$ cat src/rtl/cpu_clk_gen.sv
// CPU clock generator: divides system_clk into a free-running, haltable and
// single-steppable CPU clock, with edge ticks and a rising-edge counter.
//
// state      | meaning
// -----------+---------------------------------------------------------------
// ST_RUN     | free-running, clk toggles at every phase boundary
// ST_HALTED  | clk parked high, cnt parked at 0, waiting for run or step
// ST_STEP_LO | low half of a single-step period
// ST_STEP_HI | high half of a single-step period, then back to ST_HALTED
module cpu_clk_gen #(
  parameter int CNT_W        = 5,
  parameter int DEFAULT_HALF = 16,
  parameter int CYC_W        = 32
) (
  input  logic             system_clk,
  input  logic             reset,
  input  logic [1:0]       mode,
  input  logic             step_req,
  input  logic [CNT_W-1:0] half_i,
  output logic             clk,
  output logic             rise_tick,
  output logic             fall_tick,
  output logic             halted,
  output logic [CYC_W-1:0] cyc_cnt
);

  typedef enum logic [1:0] {
    ST_RUN     = 2'b00,
    ST_HALTED  = 2'b01,
    ST_STEP_LO = 2'b10,
    ST_STEP_HI = 2'b11
  } state_t;

  localparam logic [1:0] MODE_RUN  = 2'b00;
  localparam logic [1:0] MODE_STEP = 2'b10;

  state_t           state_q, state_d;
  logic [CNT_W-1:0] cnt_q, cnt_d;
  logic [CNT_W-1:0] half_q, half_d;
  logic             clk_q, clk_d;
  logic             rise_q, rise_d;
  logic             fall_q, fall_d;
  logic [CYC_W-1:0] cyc_q, cyc_d;
  logic             boundary;

  assign boundary = (cnt_q == half_q);

  always_comb begin
    state_d = state_q;
    cnt_d   = cnt_q + 1'b1;
    half_d  = half_q;
    clk_d   = clk_q;

    case (state_q)
      ST_RUN: begin
        if (boundary) begin
          cnt_d  = '0;
          half_d = half_i;
          // Any non-run mode parks clk high at this boundary: a low phase
          // ends with a rise, a high phase simply stays high.
          if (mode == MODE_RUN) begin
            clk_d = ~clk_q;
          end else begin
            clk_d   = 1'b1;
            state_d = ST_HALTED;
          end
        end
      end
      ST_HALTED: begin
        cnt_d = '0;
        clk_d = 1'b1;
        if (mode == MODE_RUN) begin
          state_d = ST_RUN;
          half_d  = half_i;
        end else if (mode == MODE_STEP && step_req) begin
          state_d = ST_STEP_LO;
          clk_d   = 1'b0;
          half_d  = half_i;
        end
      end
      ST_STEP_LO: begin
        if (boundary) begin
          cnt_d   = '0;
          half_d  = half_i;
          clk_d   = 1'b1;
          state_d = ST_STEP_HI;
        end
      end
      ST_STEP_HI: begin
        if (boundary) begin
          cnt_d   = '0;
          half_d  = half_i;
          state_d = ST_HALTED;
        end
      end
      default: begin
        state_d = ST_RUN;
        cnt_d   = '0;
      end
    endcase

    // Ticks are computed from the next clk value so they line up with it.
    rise_d = clk_d & ~clk_q;
    fall_d = ~clk_d & clk_q;
    cyc_d  = rise_d ? cyc_q + 1'b1 : cyc_q;
  end

  always_ff @(posedge system_clk or negedge reset) begin
    if (!reset) begin
      state_q <= ST_RUN;
      cnt_q   <= '0;
      half_q  <= CNT_W'(DEFAULT_HALF);
      clk_q   <= 1'b1;
      rise_q  <= 1'b0;
      fall_q  <= 1'b0;
      cyc_q   <= '0;
    end else begin
      state_q <= state_d;
      cnt_q   <= cnt_d;
      half_q  <= half_d;
      clk_q   <= clk_d;
      rise_q  <= rise_d;
      fall_q  <= fall_d;
      cyc_q   <= cyc_d;
    end
  end

  assign clk       = clk_q;
  assign rise_tick = rise_q;
  assign fall_tick = fall_q;
  assign halted    = (state_q == ST_HALTED);
  assign cyc_cnt   = cyc_q;

endmodule

$ cat config.mk
export PLATFORM = ihp-sg13g2
export DESIGN_NAME = cpu_clk_gen
export DESIGN_NICKNAME = d
export VERILOG_FILES = /design/src/rtl/cpu_clk_gen.sv
export SDC_FILE = /design/constraint.sdc
export NUM_CORES = 1
export LEC_CHECK = 0
export BUFFER_PORTS_ARGS = -buffer_cell sg13g2_buf_2
export CAP_MARGIN = 20
export CORE_MARGIN = 20
export CORE_UTILIZATION = 49
export DETAILED_ROUTE_END_ITERATION = 6
export PLACE_DENSITY_LB_ADDON = 0.1
export SETUP_SLACK_MARGIN = 0.15
export SKIP_CTS_REPAIR_TIMING = 1
export SYNTH_ARGS = -nofsm -noshare
export SYNTH_HDL_FRONTEND = slang
export SYNTH_SLANG_ARGS = --single-unit
$ cat constraint.sdc
create_clock -name system_clk -period 1.2 [get_ports system_clk]
set_input_delay 0.06 -clock system_clk [delete_from_list [all_inputs] [get_ports system_clk]]
set_output_delay 0.06 -clock system_clk [all_outputs]
set_load 0.01 [all_outputs]
* Word level (Yosys, flattened, before mapping) *
Cells that the tools add are included.

operators by class
  bitwise gates (word level) = 4
  reductions and logical operators = 6
  multiplexer cells = 19
  add/sub/neg operators = 2
  eq/ne operators = 11

operator list
  kind                                                                     number
  32-bit by 1-bit adder with 32-bit output, second input constant          1
  5-bit two-way mux                                                        4
  5-bit one-hot mux with 2 select lines                                    2
  2-bit two-way mux                                                        6
  2-bit inequality test, second input constant                             4
  2-bit one-hot mux with 4 select lines                                    1
  2-bit == test, second input constant                                     3
  5-bit by 1-bit adder with 5-bit output, second input constant            1
  5-bit == test                                                            1
  1-bit two-way mux                                                        5
  5-bit AND reduction                                                      1
  2-bit logical NOT                                                        2
  3-bit by 1-bit inequality test with 1-bit output, second input constant  1
  1-bit one-hot mux with 3 select lines                                    1
  3-bit OR reduction                                                       1
  1-bit AND                                                                2
  2-bit by 1-bit == test with 1-bit output, second input constant          1
  2-bit by 1-bit inequality test with 1-bit output, second input constant  1
  1-bit NOT                                                                2
  2-bit AND reduction                                                      1
  1-bit logical AND                                                        1

storage, ports and cells
  output and inout port bits = 36
  input port bits = 10
  bits in registers = 47

* Depth between registers and ports, before layout *
  word-level depth = 7
  depth in mapped cells = 7

* Worst setup path before layout *
Ideal clock, no wire load.

  path type = reg2reg
  start point = register cyc_q[8] (netlist: cyc_cnt[8])
  end point = register cyc_q[30] (netlist: cyc_cnt[30])
  path buffers = 1
  slack = -0.012 ns
  arrival time = 1.088 ns
  stages on the path, launching flop included = 7
  cells stage by stage = dfrbpq_1 and4_1 and4_1 and4_1 buf_8 nand4_1 xnor2_1

on the way
  cells in the longest elaborated chain, start to end = 1

RTL lines
  what                                      line  RTL
  from (decl)                               43    logic [CYC_W-1:0] cyc_q, cyc_d;
  from (signal assigned)                    124   cyc_q <= cyc_d;
  32-bit by 1-bit adder with 32-bit output  105   cyc_d = rise_d ? cyc_q + 1'b1 : cyc_q;

No other way between the ends.
A chain may end at the register's enable or synchronous reset.

* Worst setup path in the final report *
  start point = register cnt_q[4]
  end point = register cyc_q[24] (netlist: cyc_cnt[24])

on the way
  cells in the longest elaborated chain, start to end = 4
  elaborated cells between the ends (all ways) = 5

RTL lines
  what                                         line    RTL
  from (decl)                                  38      logic [CNT_W-1:0] cnt_q, cnt_d;
  from (signal assigned)                       119     cnt_q <= cnt_d;
  5-bit == test (*)                            46      assign boundary = (cnt_q == half_q);
  1-bit two-way mux, on equally long branches  82, 56
  1-bit one-hot mux with 3 select lines (*)    54      case (state_q)
  1-bit AND (*)                                103     rise_d = clk_d & ~clk_q;

Every way passes the cells marked *; elsewhere a longest branch is shown, timed or not.

==> impl_metrics.yaml <==
run_status:
  status: "finished with violations"
  violations: "negative setup slack"
timing:
  relSlewSlack_pct: 91.1
  maxSlewViolCount: 0
  holdWs_ps: 20.9
  hold_viol: 0
  setup_ws_ps: -8.12
  post-route-period-util_pct: 101
  rsz0062_at_grt: "true"
  worstMarginPinSlew_ps: 223
  fmax_ghz: 0.828
  clock_skew_ps: 5.81
  setup_viol: 7
  min_period_ps: 1210
  drv_fanout: 0
worst_setup_path:
  crit_chain: "xor2_1 -> nand4_1 -> o21ai_1 -> buf_4 -> buf_8 -> nand4_1 -> xnor2_1"
  cp.depth: 7
  worstRegToRegCells: 7
  cp.arrival_ps: 1320
  r2r_end: "cyc_cnt[24]"
  r2r_setup_slack_ps: -8
  cpPeakStageDelay_ps: 210
  worstSetupPathType: "flop to flop"
  start_kind: "flop"
  end_kind: "flop"
  cpMostUsedCell: "nand4_1"
  crit_path_start: "cnt_q[4]"
  critPathBufInv: 2
  critPathMaxFanout: 8
  crit_family: "XOR/XNOR gates"
  slowest_stage: "dfrbpq_1"
  r2r-start: "cnt_q[4]"
  required_ps: 1320
  endpoint: "cyc_cnt[24]"
cells_and_area:
  diodes: 0
  finalNonFillerCells: 295
  drive_gt1_share_pct: 30.2
  fin_nets: 300
  final_area_sq_um: 4950
  syn2layout_area_growth_pct: 25.8
  nFillCells: 387
global_route:
  busiest_layer: "Metal2"
  grt_usage_pct: 5.86
  overflow: 0
  grt_max_degree: 9
  antenna_found_initial: 0
  grt_pass1_wl_um: 11000
  grt_util_metal3_pct: 8.77
  use_metal2_pct: 15.4
  grt_use_metal4_pct: 0.195
  grt_pass1_vias: 1719
die:
  die_area_sq_um: 16800
  dieWidth_um: 130
  die_height_um: 130
  nWellTaps: 0
  start_util_pct: 50.7
  coreArea_sq_um: 7760
  rows: 23
  pin_count: 46
power_and_ir_drop:
  ir_drop_uv: 13700
  p_leak_uw: 0.206
  power_density_nw_per_um2: 924
placed_design:
  dp_cells: 265
  dpl-instance-area_sq_um: 4560
  gp_congestion: 0.526
  port_buffers: 45
  hpwl_um: 5370
yosys:
  synth_cells: 193
  synthXorXnorAreaFrac_pct: 15.1
  synth_ff_type: "dfrbpq_1"
  synth_top_cell_area_share_pct: 58.5
  synthesis.nets: 203
  yosysWarnings: 1
  synthDistinctLibCells: 24
  synth_comb_area_leader: "simple AND/OR/NAND/NOR gates"
  synthesis.area_sq_um: 3940
  synth-seq-cells: 47
  synth_compound_area_share_pct: 1.84
  synthSimpleGateAreaFrac_pct: 19.0
  yosysTopAreaCell: "dfrbpq_1"
  synthTopCellsByArea: "dfrbpq_1, xnor2_1, nand4_1"
  avgSynthCellArea_sq_um: 20.4
  synthMuxAreaShare_pct: 2.30
  synth_seq_area_share_pct: 58.5
clock_tree:
  cts_tree: "built"
  cts_buffers: 9
  path_clk_slew_ps: 50
  clock-sinks: 47
  clk_latency_ps: 230
  cts_max_path_buffers: 2
  cts-htree-levels: 3
  ctsRootBufferMaster: "buf_4"
drt:
  viasPerCell: 5.64
  wirelength_um: 7170
  drt_iter0_drc: 81
  drt_drc_violations_left: 0
  drtAntennaViolNets: 0
  wl_per_cell_um: 24.3
  dr_total_vias: 1664
  detailedRoute.firstPassIterationCount: 4
min_path:
  holdCritPathClass: "primary input to flop"
flow_run:
  maxCapViolations: 0
## cell usage in the layout, fill, tap and decap left out, drive strengths merged
cell	synthesis	routed
a221oi	1	1
a22oi	2	2
and2	10	10
and3	3	3
and4	5	5
buf	9	110
dfrbpq	47	47
inv	7	8
mux2	5	5
nand2	8	8
nand3	17	17
nand3b	1	1
nand4	17	17
nor2	11	11
nor2b	2	2
nor4	2	2
o21ai	4	4
or3	1	1
xnor2	36	36
xor2	5	5
## synthesized netlist by cell type, types with 2 or more instances
library cell and instances:
dfrbpq_1 47, xnor2_1 36, nand3_1 17, nand4_1 17, nor2_1 11, and2_1 10, inv_1 7, nand2_1 7
and4_1 5, buf_2 5, mux2_1 5, xor2_1 5, o21ai_1 4, buf_1 3, a22oi_1 2, and3_2 2
nor2b_1 2, nor4_1 2
## where the power goes
part	switching (uW)	total [uW]	internal (uW)
Sequential	132	2680	2550
Clock	340	674	334
Combinational	586	1230	641
## how the worst min path moves through the flow
| stage | startpoint | end | slack [ps] | cells past startpoint |
|---|---|---|---|---|
| 6_report | half_i[3] | half_q[3] | 20 | 2 |
| 5_1_grt | half_i[2] | half_q[2] | 3 | 2 |
| 4_1_cts | half_i[2] | half_q[2] | 10 | 2 |
| 3_5_place_dp | half_i[2] | half_q[2] | 260 | 2 |
| 3_3_place_gp | half_i[1] | half_q[1] | 250 | 2 |
| 2_1_floorplan | reset | clk | 160 | 0 |
## layout make-up
| cell class | instances | area (sq um) | share of cell area (%) |
|---|---|---|---|
| Sequential cell | 47 | 2320 | 46.9 |
| Multi-Input combinational cell | 130 | 1540 | 31.1 |
| Timing Repair Buffer | 95 | 871 | 17.6 |
| Clock buffer | 15 | 174 | 3.52 |
| Inverter | 7 | 39.9 | 0.806 |
| Clock inverter | 1 | 5.44 | 0.110 |
## stage by stage
stage / utilization, % / power, uW / worst slack (ps) / TNS [ps]
floorplan: - / 3330 / 57.2 / 0
global placement: 58.7 / 3590 / -0.542 / -0.542
detailed placement: 58.7 / 3640 / -93.7 / -1290
CTS: 61.0 / 4320 / -121 / -1900
global route: 63.8 / 4780 / -167 / -4430
finish: 63.8 / 4580 / -8.12 / -34.6
## flip-flops by register name (all words and copies together), names as in the netlist
signal and cells:
fall_tick 1, rise_tick 1, cnt_q 5, cyc_cnt 32, clk 1, half_q 5
state_q 2
## layer usage
metal / wire [um] / part of all wire (%)
Metal5: 0 / 0
Metal4: 160 / 2.2
Metal3: 2960 / 41
Metal2: 4050 / 56
## logic make-up after synthesis
kind of cell              after synthesis
AOI/OAI and AO/OA                       7
xor gates and xnor gates               41
buffers and inverters                  16
DFF                                    47
muxes                                   5
and+or+nand+nor                        77
No activity file was read; power rests on OpenSTA's default activity.
